`src/rtl/demapper.sv`:
```
// Serial frame demapper: aligns on FAS, checks the pattern, and extracts payload bytes to the tx FIFO.
// Define DEMAP_BIP8_EN to add the trailing BIP-8 byte check (must match the mapper build).
module demapper #(
  parameter int unsigned PYLD_BYTES  = 16,
  parameter logic [15:0] FAS_PATTERN = 16'hF628,
  parameter int unsigned LOCK_LOSS   = 2
) (
  input  logic       i_clk,
  input  logic       i_rst,
  input  logic       i_frame_data,
  input  logic       i_frame_data_valid,
  input  logic       i_frame_data_fas,
  output logic [7:0] o_pyld_data,
  output logic       o_pyld_data_valid,
  input  logic       i_fifo_full,
  output logic       o_frame_lock,
  output logic       o_fas_err,
  output logic       o_len_err,
  output logic       o_ovf,
  output logic       o_bip_err
);

  localparam logic [11:0] PYLD_LAST = 12'(8 * PYLD_BYTES - 1);
  localparam logic [7:0]  PYLD_B8   = 8'(PYLD_BYTES);
  localparam logic [3:0]  LOSS4     = 4'(LOCK_LOSS);

  typedef enum logic [2:0] {ST_HUNT, ST_FAS, ST_LEN, ST_PYLD, ST_BIP} state_t;

`ifdef DEMAP_BIP8_EN
  localparam state_t AFTER_PYLD = ST_BIP;
`else
  localparam state_t AFTER_PYLD = ST_HUNT;
`endif

  state_t      r_state, w_state_next;
  logic [11:0] r_cnt, w_cnt_next;
  logic [15:0] r_sh;
  logic [7:0]  r_len, w_len_next;
  logic        r_sup, w_sup_next;
  logic [3:0]  r_miss, w_miss_next;
  logic        r_lock, w_lock_next;
  logic [7:0]  r_pyld_data, w_pyld_data_next;
  logic        r_pyld_valid, w_pyld_valid_next;
  logic        r_fas_err, w_fas_err_next;
  logic        r_len_err, w_len_err_next;
  logic        r_ovf, w_ovf_next;
`ifdef DEMAP_BIP8_EN
  logic [7:0]  r_bip, w_bip_next;
  logic        r_bip_err, w_bip_err_next;
`endif

  logic [15:0] w_sh_shift;
  logic [7:0]  w_byte;
  logic        w_byte_done, w_fas_last, w_pyld_last, w_fas_match, w_keep;
  logic [3:0]  w_miss_inc;
  logic        w_miss_hit;

  assign w_sh_shift  = {r_sh[14:0], i_frame_data};
  assign w_byte      = w_sh_shift[7:0];
  assign w_byte_done = (r_cnt[2:0] == 3'd7);
  assign w_fas_last  = (r_cnt == 12'd15);
  assign w_pyld_last = (r_cnt == PYLD_LAST);
  assign w_fas_match = (w_sh_shift == FAS_PATTERN);
  assign w_keep      = !r_sup && (r_cnt[11:3] < {1'b0, r_len});
  assign w_miss_inc  = (r_miss < LOSS4) ? r_miss + 4'd1 : r_miss;
  assign w_miss_hit  = (w_miss_inc == LOSS4);

  always_ff @(posedge i_clk) begin
    if (i_rst) r_state <= ST_HUNT;
    else       r_state <= w_state_next;
  end

  always_comb begin
    w_state_next = r_state;
    if (i_frame_data_valid) begin
      if (i_frame_data_fas) begin
        w_state_next = ST_FAS;
      end else begin
        case (r_state)
          ST_FAS:  if (w_fas_last) w_state_next = w_fas_match ? ST_LEN : ST_HUNT;
          ST_LEN:  if (w_byte_done) w_state_next = ST_PYLD;
          ST_PYLD: if (w_pyld_last) w_state_next = AFTER_PYLD;
`ifdef DEMAP_BIP8_EN
          ST_BIP:  if (w_byte_done) w_state_next = ST_HUNT;
`endif
          default: w_state_next = ST_HUNT;
        endcase
      end
    end
  end

  always_comb begin
    w_cnt_next        = r_cnt;
    w_len_next        = r_len;
    w_sup_next        = r_sup;
    w_miss_next       = r_miss;
    w_lock_next       = r_lock;
    w_pyld_data_next  = r_pyld_data;
    w_pyld_valid_next = 1'b0;
    w_fas_err_next    = 1'b0;
    w_len_err_next    = 1'b0;
    w_ovf_next        = 1'b0;
`ifdef DEMAP_BIP8_EN
    w_bip_next        = r_bip;
    w_bip_err_next    = 1'b0;
`endif
    if (i_frame_data_valid) begin
      if (i_frame_data_fas) begin
        // A FAS flag always restarts; mid-frame it abandons the frame in flight.
        w_cnt_next = 12'd1;
        if (r_state != ST_HUNT) begin
          w_fas_err_next = 1'b1;
          w_miss_next    = w_miss_inc;
          if (w_miss_hit) w_lock_next = 1'b0;
        end
      end else begin
        case (r_state)
          ST_FAS: begin
            w_cnt_next = w_fas_last ? 12'd0 : r_cnt + 12'd1;
            if (w_fas_last) begin
              if (w_fas_match) begin
                w_miss_next = 4'd0;
                w_lock_next = 1'b1;
              end else begin
                w_fas_err_next = 1'b1;
                w_miss_next    = w_miss_inc;
                if (w_miss_hit) w_lock_next = 1'b0;
              end
            end
          end
          ST_LEN: begin
            w_cnt_next = w_byte_done ? 12'd0 : r_cnt + 12'd1;
            if (w_byte_done) begin
              w_len_next     = w_byte;
              w_sup_next     = (w_byte > PYLD_B8);
              w_len_err_next = (w_byte > PYLD_B8);
`ifdef DEMAP_BIP8_EN
              w_bip_next     = 8'd0;
`endif
            end
          end
          ST_PYLD: begin
            w_cnt_next = w_pyld_last ? 12'd0 : r_cnt + 12'd1;
            if (w_byte_done) begin
`ifdef DEMAP_BIP8_EN
              w_bip_next = r_bip ^ w_byte;
`endif
              if (w_keep) begin
                if (i_fifo_full) begin
                  w_ovf_next = 1'b1;
                end else begin
                  w_pyld_valid_next = 1'b1;
                  w_pyld_data_next  = w_byte;
                end
              end
            end
          end
`ifdef DEMAP_BIP8_EN
          ST_BIP: begin
            w_cnt_next = w_byte_done ? 12'd0 : r_cnt + 12'd1;
            if (w_byte_done) w_bip_err_next = (w_byte != r_bip);
          end
`endif
          default: w_cnt_next = r_cnt;
        endcase
      end
    end
  end

  always_ff @(posedge i_clk) begin
    if (i_rst) begin
      r_cnt        <= 12'd0;
      r_sh         <= 16'd0;
      r_len        <= 8'd0;
      r_sup        <= 1'b0;
      r_miss       <= 4'd0;
      r_lock       <= 1'b0;
      r_pyld_data  <= 8'd0;
      r_pyld_valid <= 1'b0;
      r_fas_err    <= 1'b0;
      r_len_err    <= 1'b0;
      r_ovf        <= 1'b0;
`ifdef DEMAP_BIP8_EN
      r_bip        <= 8'd0;
      r_bip_err    <= 1'b0;
`endif
    end else begin
      r_cnt        <= w_cnt_next;
      if (i_frame_data_valid) r_sh <= w_sh_shift;
      r_len        <= w_len_next;
      r_sup        <= w_sup_next;
      r_miss       <= w_miss_next;
      r_lock       <= w_lock_next;
      r_pyld_data  <= w_pyld_data_next;
      r_pyld_valid <= w_pyld_valid_next;
      r_fas_err    <= w_fas_err_next;
      r_len_err    <= w_len_err_next;
      r_ovf        <= w_ovf_next;
`ifdef DEMAP_BIP8_EN
      r_bip        <= w_bip_next;
      r_bip_err    <= w_bip_err_next;
`endif
    end
  end

  assign o_pyld_data       = r_pyld_data;
  assign o_pyld_data_valid = r_pyld_valid;
  assign o_frame_lock      = r_lock;
  assign o_fas_err         = r_fas_err;
  assign o_len_err         = r_len_err;
  assign o_ovf             = r_ovf;
`ifdef DEMAP_BIP8_EN
  assign o_bip_err         = r_bip_err;
`else
  assign o_bip_err         = 1'b0;
`endif

endmodule

```
`config.mk`:
```
export PLATFORM = ihp-sg13g2
export DESIGN_NAME = demapper
export DESIGN_NICKNAME = d
export VERILOG_FILES = /design/src/rtl/demapper.sv
export SDC_FILE = /design/constraint.sdc
export NUM_CORES = 1
export LEC_CHECK = 0
export BUFFER_PORTS_ARGS = -buffer_cell sg13g2_buf_1
export CORE_MARGIN = 20
export CORE_UTILIZATION = 45
export CTS_CLUSTER_DIAMETER = 80
export DETAILED_ROUTE_END_ITERATION = 12
export GPL_ROUTABILITY_DRIVEN = 0
export GPL_TIMING_DRIVEN = 0
export PLACE_DENSITY_LB_ADDON = 0.25
export SYNTH_ARGS = -nofsm -noshare
export SYNTH_HDL_FRONTEND = slang
export SYNTH_SLANG_ARGS = --single-unit
```
`constraint.sdc`:
```
create_clock -name i_clk -period 2.65 [get_ports i_clk]
set_input_delay 0.1325 -clock i_clk [delete_from_list [all_inputs] [get_ports i_clk]]
set_output_delay 0.1325 -clock i_clk [all_outputs]
set_load 0.01 [all_outputs]
```
==> results.md, run 1 <==
- Ratio of cells with drive above 1 in the final layout: 4.57%
- FMAX: 0.622 GHz
- Avg Vias per Cell: 5.54
- Post-synth cell types: 33
- Cell Chain, Critical Path: buf_8, buf_1, nand4_1, nor4_2, nand3_1, a21oi_2, mux2_1
- CTS sink cnt: 55
- Setup TNS: 0 ns
- Starting density of the core: 47.6%
- Setup slack, reg-to-reg: 1.04 ns
- Maxcap violations: 0
- Compound-Gate Fraction of Synth Area: 11.3%
- CTS tree: built
- Post-CTS Setup Bufs: 0
- Hold_sp: i_fifo_full
- Clk root buf: buf_4
- Max Clock Skew: 0.00674 ns
- Most frequent cells in the layout: 55 x dfrbpq_1, 55 x tiehi, 54 x nand2_1, 43 x buf_1, 40 x a21oi_1
- Std-Cell Rows: 27
- Worst-path fanout max: 8
- Clock Latency Late Sink: 0.24 ns
- TritonRoute pass-1 iters: 4
- Crit Path Class: reg2reg
- Tmin final: 1.61 ns
- Die W: 147 microns
- # hold bufs at CTS: 0
- DR vias: 2304
- Metal4 WL: 132 microns
- DP Worst Slack: 1.05 ns
- Final #Nets: 423
- Hold Vio Cnt, Final: 0
- Die area: 21700 sq um
- Clk slew on worst S/H paths: 0.05 ns
- Cells after synthesis: 321
- Clock tree buffer depth: 2
- Tcrit/Tclk final: 60.7%
- Simple-Gate Fraction of Synth Area: 27.9%
- Slew of the pin with the lowest slew margin: 0.339 ns
- Initial antenna violation count: 0
- CP max stage delay: 0.31 ns
- Reg2reg start: r_cnt[0]
- CTS Buf Count: 9
- Worst Setup SP: r_cnt[0]
- HP Class: in2reg
- Outcome: completed
- Unrepaired setup endpoints after global routing: false
- LEAKAGE: 0.333 uW
- Detailed Route WL: 8900 microns
- Setup crit end kind: register
- H-tree levels: 3
- Max-slew violations: 0
- XOR/XNOR share of the synthesized area: 2.24%
- Final Setup Violations: 0
- Syn_area_per_cell: 16.2 sq um
- Crit-path leading delay family: simple AND/OR/NAND/NOR gates
- Number of global-route vias before repair: 2351
- CP bufs+invs: 2
- Die height: 147 microns
- PD cells: 250 nW/um^2
- Arrival time worst endpoint: 1.73 ns
- I/O pins: 20
- Setup ws final: 1.04 ns
- Initial drt markers: 93
- Antenna Cells: 0
- Sequential share of the synthesized area: 51.9%
- Metal2 Routed Length: 5090 microns
- DRC: 0
- Core Region: 10900 sq um
- Startpoint types: register
- Area grow syn2layout: 14.5%
- WL Metal3: 3680 microns
- Gr ovfl total: 0
- Post-route ant nets: 0
- Post-CTS sizing: 0
- Avg WL per Cell: 21.4 microns
- Largest net degree at the start of global routing: 9
- First-pass GRT wire length: 14500 microns
- Critical Path RT: 2.77 ns
- Yosys Warn Count: 1
- VDD IR max: 1850 uV
- Rel. slew slack: 86.5%
- Port Buf Inserts: 18
- GR Util All Layers: 5.83%
- Synthesized area: 5190 sq um
- Tap Cells: 0
- Detailed Place HPWL: 6970 microns
- Yosys reg bits: 55
- Worst path slowest cell: nand4_1
- Post-synthesis mux area share: 2.79%
- Dominant combinational cell family by area after synthesis: simple AND/OR/NAND/NOR gates
- Max-fanout violation count: 0
[per-layer routing]
| layer | vias up | global-route usage [%] | share of wire [%] |
|---|---|---|---|
| Metal1 | 1271 | - | - |
| Metal5 | - | 0 | 0 |
| Metal4 | 0 | 0 | 1.5 |
| Metal2 | 1007 | 15.6 | 57 |
| Metal3 | 26 | 8.61 | 41 |
[Yosys cell counts (all sizes together)]
cell | number | area (sq um)
or2 | 2 | 18.1
nor3 | 8 | 87.1
a221oi | 4 | 58.1
a21oi | 41 | 377
dfrbpq | 55 | 2690
buf | 13 | 111
nand2 | 54 | 392
and3 | 3 | 38.1
mux2 | 8 | 145
or3 | 3 | 38.1
and4 | 1 | 14.5
xnor2 | 5 | 72.6
nor2b | 28 | 254
a22oi | 1 | 10.8
tiehi | 1 | 7.26
nand3 | 13 | 118
nor2 | 18 | 134
nor4 | 6 | 109
inv | 14 | 76.2
or4 | 1 | 14.5
and2 | 7 | 63.5
o21ai | 10 | 90.7
tielo | 1 | 7.26
nand4 | 8 | 87.1
a21o | 4 | 50.8
nand2b | 9 | 81.6
xor2 | 3 | 43.5
[final timing paths]
check / end / cells past startpoint
worst max register to register: o_pyld_data[0] / 7
worst max-delay path: o_pyld_data[0] / 7
worst min register to register: r_miss[2] / 1
worst min-delay path: o_pyld_data_valid / 2
[cell type report]
class / count / area, sq um
tie: 56 / 406
fill: 605 / 4980
clock buffer: 9 / 131
multi-input combinational: 237 / 2300
sequential: 55 / 2690
buffer: 13 / 111
timing repair buffer: 31 / 225
clock inverter: 1 / 5.44
inverter: 14 / 76.2
[state kept, by name, summed over array words and instances, names as in the netlist]
register	flops
o_fas_err	1
o_frame_lock	1
o_len_err	1
o_ovf	1
o_pyld_data	8
o_pyld_data_valid	1
r_cnt	12
r_len	8
r_miss	4
r_sh	15
r_state	2
r_sup	1
[cells by family after synthesis]
group           after synthesis
other cells                   2
mux                           8
xor+xnor                      8
simple gates                161
compound gates               60
buf+inv                      27
flops                        55
[through the flow]
stage               util [%]  area, sq um  hold slack [ns]  cells  total power (uW)
global placement        52.3         5720            0.277    393              1190
floorplan                  -         5590            0.191    375              1180
CTS                     54.4         5950           0.0349    416              1490
detailed placement      53.2         5810            0.280    406              1200
global route            54.4         5950           0.0279    416              1530
finish                  54.4         5950           0.0386    416              1480
[where the power goes]
group,switching (uW),internal [uW]
clock network,174,127
logic,40.5,16.0
registers,3.69,1120
total,218,1270
(Power assumes the default switching activity.)
==> run 2: changes to the inputs <==
--- a/config.mk
+++ b/config.mk
@@ -5,6 +5,7 @@
 export SDC_FILE = /design/constraint.sdc
 export NUM_CORES = 1
 export LEC_CHECK = 0
+export ABC_AREA = 1
 export BUFFER_PORTS_ARGS = -buffer_cell sg13g2_buf_1
 export CORE_MARGIN = 20
 export CORE_UTILIZATION = 45
==> constraint.sdc (replaced) <==
create_clock -name i_clk -period 1.6 [get_ports i_clk]
set_input_delay 0.08 -clock i_clk [delete_from_list [all_inputs] [get_ports i_clk]]
set_output_delay 0.08 -clock i_clk [all_outputs]
set_load 0.01 [all_outputs]
==> run 2 against run 1 <==
Against the previous run: first-iteration DRC count increased by 76%; critical path type unchanged; design area decreased by 3.8%; critical endpoint is now r_len[6]; sequential cell count unchanged; largest power group unchanged; sequential share of layout area increased by 1.8 points; clock-buffer cell count unchanged; sequential power increased by 69%; routed wire length decreased by 3.6%; largest cell class unchanged; die area decreased by 3.4%; hold slack improved by 0.072 ns; total power increased by 70%; synthesized cell count increased by 1.2%.
==> results.md, run 2 <==
- Setup crit end kind: register
- Setup TNS: 0 ns (unchanged)
- Die height: 145 microns (-1.7%)
- TritonRoute pass-1 iters: 6 (+2)
- Die area: 21000 sq um (-3.4%)
- Fin util: 53.6% (-0.86 points)
- Clk slew on worst S/H paths: 0.05 ns (about the same)
- H-tree levels: 3 (unchanged)
- Worst Setup SP: r_state[1]
- Top_reg_cell synth: dfrbpq_1
- Most frequent cell after synthesis: dfrbpq_1
- DR vias: 2340 (+1.6%)
- Post-CTS Setup Bufs: 0 (unchanged)
- Area leader, netlist: dfrbpq_1
- Setup ws final: 0.172 ns (-0.869 ns)
- Most frequent cells in the layout: 55 x dfrbpq_1, 55 x tiehi, 47 x inv_1, 38 x a21oi_1
- Max Clock Skew: 0.0113 ns (+0.00457 ns)
- Post-synth cell types: 24 (-27%)
- Setup slack, reg-to-reg: 0.17 ns (-0.87 ns)
- HP Class: in2reg
- Synth top cells by count: 55 x dfrbpq_1, 46 x inv_1, 38 x a21oi_1
- Ratio of cells with drive above 1 in the final layout: 7.64% (+3.1 points)
- Crit-path leading delay family: buffers and inverters
- Crit Path Class: reg2reg
- CTS tree: built
- Core Region: 10700 sq um (-2.2%)
- Slew of the pin with the lowest slew margin: 0.274 ns (-0.0651 ns)
- Cells after synthesis: 325 (+1.2%)
- Maxcap violations: 0 (unchanged)
- Hold_ws: 0.110 ns (+0.0717 ns)
- Critical Path RT: 1.71 ns (-1.06 ns)
- Tcrit/Tclk final: 89.2% (+29 points)
- Largest cells by area after synthesis: dfrbpq_1 54%, a21oi_1 7.0%, o21ai_1 5.5%
- Layout fillers: 630 (+4.1%)
- Outcome: completed
- Final Setup Violations: 0 (unchanged)
- Yosys Warn Count: 1 (unchanged)
- Largest net degree at the start of global routing: 9 (unchanged)
- Max-fanout violation count: 0 (unchanged)
- FMAX: 0.701 GHz (+13%)
- Tmin final: 1.43 ns (-0.181 ns)
- Number of global-route vias before repair: 2325 (-1.1%)
- Startpoint types: register
- Initial antenna violation count: 0 (unchanged)
- Post-route ant nets: 0 (unchanged)
- Die W: 145 microns (-1.7%)
- Detailed Place HPWL: 6750 microns (-3.2%)
- CP dominant cell by count: buf_2
- Worst r2r dst: r_len[6]
- Std-Cell Rows: 27 (unchanged)
- Arrival time worst endpoint: 1.54 ns (-0.19 ns)
- Worst-path fanout max: 8 (unchanged)
- Yosys reg bits: 55 (unchanged)
- CP endpoint: r_len[6]
- Sequential share of the synthesized area: 54.4% (+2.6 points)
- Largest regs: r_sh: 15 flops, r_cnt: 12 flops
- Port Buf Inserts: 17 (-1)
- CP max stage delay: 0.25 ns (-0.06 ns)
- Unrepaired setup endpoints after global routing: false
- Hold Vio Cnt, Final: 0 (unchanged)
- First-pass GRT wire length: 14000 microns (-3.2%)
- DRC: 0 (unchanged)
- LEAKAGE: 0.326 uW (-2.0%)
- Final #Nets: 426 (+0.71%)
- Reg2Reg Depth: 11 (+4)
- DP Worst Slack: 0.0488 ns (-1.00 ns)
- Worst path slowest cell: dfrbpq_1
- Clock tree buffer depth: 2 (unchanged)
- CTS Buf Count: 9 (unchanged)
- I/O pins: 20 (unchanged)
- CTS sink cnt: 55 (unchanged)
- Tap Cells: 0 (unchanged)
- Number of cells on the critical path: 11 (+4)
- Antenna Cells: 0 (unchanged)
- Largest reg by FF count: r_sh
- Detailed Route WL: 8580 microns (-3.6%)
- Rel. slew slack: 89.1% (+2.6 points)
- GR Util All Layers: 5.83% (about the same)
- PD cells: 442 nW/um^2 (+77%)
- Syn_area_per_cell: 15.2 sq um (-5.9%)
- Gr ovfl total: 0 (unchanged)
- Cell Chain, Critical Path: inv_1, nor2_2, inv_1, nor2_1, nor2b_1, buf_2, buf_2, buf_2, buf_2, o21ai_1, a21oi_1
- Max FFs per register: 15 (unchanged)
- Starting density of the core: 46.3% (-1.2 points)
- Reg2reg start: r_state[1]
- VDD IR max: 5480 uV (+200%)
- Area grow syn2layout: 15.6%
- Initial drt markers: 164 (+76%)
- Avg WL per Cell: 20.5 microns (-4.3%)
- CP bufs+invs: 6 (+4)
- Avg Vias per Cell: 5.58 (+0.84%)
- Max-slew violations: 0 (unchanged)
- Synthesized area: 4950 sq um (-4.7%)
- Post-synth top area share: 54.4% (+2.6 points)
- Clock Latency Late Sink: 0.24 ns (about the same)
- Clk root buf: buf_4
-- run 2: cell count changes after synthesis, moves of 6 or more --
| cell | before | now |
|---|---|---|
| nor2_2 | 1 | 10 |
| mux2_1 | 8 | 0 |
| nor3_1 | 6 | 14 |
| nand4_1 | 8 | 14 |
| nand2_1 | 54 | 35 |
| nand3_1 | 13 | 6 |
| inv_1 | 14 | 46 |
| nor2b_1 | 28 | 9 |
| and2_1 | 7 | 0 |
| o21ai_1 | 10 | 30 |
| nor2_1 | 17 | 31 |
-- run 2: cell type report --
cell class	instances	area [sq um]	area share (%)
clock inverters	1	5.44	0.0951
clock buffers	9	131	2.28
multi-input cells	211	1920	33.5
inverters	46	250	4.38
tie cells	56	406	7.10
repair buffers	30	230	4.03
plain buffers	11	85.3	1.49
flip-flops and latches	55	2690	47.1
-- run 2: how the worst min path moves through the flow --
| stage | cells past startpoint | to | slack [ns] | startpoint |
|---|---|---|---|---|
| final | 3 | r_len[0] | 0.11 | i_frame_data |
| after floorplan | 1 | o_pyld_data_valid | 0.14 | i_fifo_full |
| after global routing | 3 | r_len[0] | 0.1 | i_frame_data |
| after global placement | 2 | o_pyld_data_valid | 0.24 | i_fifo_full |
| after detailed placement | 2 | o_pyld_data_valid | 0.25 | i_fifo_full |
| after CTS | 3 | r_len[0] | 0.09 | i_frame_data |
-- run 2: stage by stage --
step           cells  area, sq um  total power [uW]
2_1_floorplan    379         5340              2010
3_3_place_gp     396         5460              2050
3_5_place_dp     408         5550              2060
4_1_cts          419         5700              2550
5_1_grt          419         5720              2610
6_report         419         5720              2530
-- run 2: logic make-up after synthesis --
logic type	share of synthesized area, %
compound gates	13.8
other cells	0.293
xor+xnor	0.293
simple gates	24.4
flops	54.4
buf+inv	6.78
-- run 2: tightest hold or removal path: stages --
cell and delay [ns]:
buf_1 0.07, inv_1 0.09, a21oi_1 0.08
-- run 2: what timing repair did --
item,CTS,global route
hold buffers,1,0
endpoints found under the hold margin,1,0
setup endpoints to repair,0,7
gates resized for setup,0,4
-- run 2: report_power, final --
group | total, uW | internal [uW] | switching [uW]
Sequential | 1910 | 1890 | 15.4
Clock | 496 | 210 | 286
Combinational | 129 | 34.9 | 93.8
-- run 2: routing by layer --
| layer | global-route usage [%] | wire, microns |
|---|---|---|
| Metal5 | 0 | 2 |
| Metal4 | 0 | 225 |
| Metal3 | 9.26 | 3650 |
| Metal2 | 14.7 | 4710 |
==> run 3: changes to the inputs <==
--- a/config.mk
+++ b/config.mk
@@ -5,7 +5,7 @@
 export SDC_FILE = /design/constraint.sdc
 export NUM_CORES = 1
 export LEC_CHECK = 0
-export ABC_AREA = 1
+export ABC_AREA = 0
 export BUFFER_PORTS_ARGS = -buffer_cell sg13g2_buf_1
 export CORE_MARGIN = 20
 export CORE_UTILIZATION = 45
==> run 3 against run 2 <==
Against the previous run: non-clock buffer count is 7 higher; hold slack worse by 0.043 ns; final cell count is 0.24% higher; critical endpoint is now r_miss[0]; worst setup slack better by 0.0042 ns; register-to-register slack hardly changed; sequential share of layout area is 2.2 points lower; total power is 2.8% lower; combinational power is 26% lower; design area is 4.9% higher.
==> results.md, run 3 (synthesized netlist as in run 1, its figures left out) <==
- Uppermost layer routed: Metal4
- LEAKAGE: 0.329 uW (+1.0%)
- Clock Latency Late Sink: 0.23 ns (about the same)
- Metal2 Routed Length: 5110 microns (+8.5%)
- Post-route ant nets: 0 (unchanged)
- Max-slew violations: 0 (unchanged)
- Critical Path RT: 1.72 ns (about the same)
- GR Util All Layers: 5.85% (+0.022 points)
- Clk slew on worst S/H paths: 0.05 ns (about the same)
- Die area: 21700 sq um (+3.6%)
- Worst-path fanout max: 8 (unchanged)
- Largest reg by FF count: r_sh
- Largest regs: r_sh: 15 flops, r_cnt: 12 flops
- Sequential share of power: 75.9% (+0.6 points)
- Clk root buf: buf_4
- Metal4 WL: 175 microns (-22%)
- CTS Buf Count: 9 (unchanged)
- I/O pins: 20 (unchanged)
- Tcrit/Tclk final: 89.0% (-0.26 points)
- Final #Nets: 427 (+0.23%)
- Net switching power: 361 uW (-8.6%)
- Int Power: 2100 uW (-1.7%)
- Detailed Place HPWL: 6970 microns (+3.3%)
- Core Region: 10900 sq um (+2.3%)
- Reg2reg start: r_cnt[0]
- Final Setup Violations: 0 (unchanged)
- Hold Vio Cnt, Final: 0 (unchanged)
- Tmin final: 1.42 ns (-0.00419 ns)
- Starting density of the core: 47.6% (+1.2 points)
- Antenna Cells: 0 (unchanged)
- Setup crit end kind: register
- Largest net degree at the start of global routing: 9 (unchanged)
- WL Metal3: 3670 microns (+0.49%)
- CTS tree: built
- Avg WL per Cell: 21.3 microns (+4.0%)
- Detailed Route WL: 8950 microns (+4.3%)
- Initial antenna violation count: 0 (unchanged)
- Setup TNS: 0 ns (unchanged)
- Gate power share: 3.9% (-1.2 points)
- Clock network power share: 20.2% (+0.6 points)
- Worst Setup SP: r_cnt[0]
- Arrival time worst endpoint: 1.54 ns (about the same)
- Register Area: 2690 sq um (unchanged)
- Startpoint types: register
- CTS sink cnt: 55 (unchanged)
- Area of the multi-input gates: 2300 sq um (+20%)
- Area grow syn2layout: 15.6% (about the same)
- Hold_ws: 0.0669 ns (-0.0433 ns)
- Gr ovfl total: 0 (unchanged)
- Ratio of cells with drive above 1 in the final layout: 5.00% (-2.6 points)
- Maxcap violations: 0 (unchanged)
- Outcome: completed
- Tap Cells: 0 (unchanged)
- Unrepaired setup endpoints after global routing: false
- Std-Cell Rows: 27 (unchanged)
- Layout fillers: 607 (-3.7%)
- HP Class: in2reg
- Sw Share: 14.7% (-0.93 points)
- H-tree levels: 3 (unchanged)
- DRC: 0 (unchanged)
- Clock tree buffer depth: 2 (unchanged)
- VDD IR max: 3070 uV (-44%)
- TritonRoute pass-1 iters: 6 (unchanged)
- Max FFs per register: 15 (unchanged)
- Most frequent cells in the layout: 55 x dfrbpq_1, 55 x tiehi, 54 x nand2_1, 44 x buf_1, 40 x a21oi_1
- Crit Path Class: reg2reg
- PD cells: 410 nW/um^2 (-7.4%)
- Avg Vias per Cell: 5.52 (-1.1%)
- Slew of the pin with the lowest slew margin: 0.339 ns (+0.0653 ns)
- Initial drt markers: 88 (-46%)
- DR vias: 2320 (-0.85%)
- Max-fanout violation count: 0 (unchanged)
- Number of global-route vias before repair: 2357 (+1.4%)
- Die W: 147 microns (+1.8%)
- FMAX: 0.703 GHz (+0.29%)
- Rel. slew slack: 86.5% (-2.6 points)
- First-pass GRT wire length: 14500 microns (+3.7%)
- Power Total: 2460 uW (-2.8%)
- Max Clock Skew: 0.00632 ns (-0.00499 ns)
- Hold_sp: i_frame_data
- Die height: 147 microns (+1.8%)
- Port Buf Inserts: 18 (+1)
==> run 3: through the flow <==
stage	area [sq um]	instances	worst slack [ns]	util, %
CTS	5980	419	0.107	54.7
detailed placement	5810	406	0.00364	53.2
floorplan	5590	375	0.385	-
global placement	5720	393	0.125	52.3
global route	6000	420	0.0976	55.0
finish	6000	420	0.177	55.0
==> run 3: final cells by class <==
class | instances | area share, %
clock buffers | 9 | 2.18
inverters | 14 | 1.27
flip-flops and latches | 55 | 44.9
repair buffers | 35 | 4.68
plain buffers | 13 | 1.84
multi-input cells | 237 | 38.3
clock inverters | 1 | 0.0907
tie cells | 56 | 6.77
==> run 3: critical path, cell delays in order, from the launching register on <==
cell and delay [ns]:
dfrbpq_1 0.20, buf_8 0.08, buf_1 0.14, and4_1 0.20
nand4_1 0.21, a21o_1 0.19, nor4_1 0.17, a21o_1 0.11
==> run 3: worst paths after layout <==
check | cells past startpoint | slack (ns) | end
worst max register to register | 7 | 0.18 | r_miss[0]
worst max-delay path | 7 | 0.18 | r_miss[0]
worst min-delay path | 3 | 0.07 | r_len[0]
worst min register to register | 1 | 0.29 | r_miss[2]
==> run 3: power by group through the flow <==
stage | sequential [uW] | clock [uW] | combinational (uW)
after CTS | 1860 | 518 | 92.9
after floorplan | 1890 | 0 | 61.9
after global routing | 1860 | 568 | 107
after global placement | 1890 | 0 | 82.7
final | 1870 | 498 | 95.2
after detailed placement | 1890 | 0 | 91.1
==> run 3: what timing repair did <==
action,in CTS,in global routing
gates cloned,0,0
pin swaps,1,0
gates resized for setup,0,0
setup buffers,2,1
hold endpoints to repair,1,0
endpoints found under the setup margin,8,5
hold buffers,1,0
==> run 3: layer usage <==
layer   vias up  track usage (%)
Metal1     1277                -
Metal2     1001             15.7
Metal3       42             8.63
Metal4        0                0
Metal5        -                0
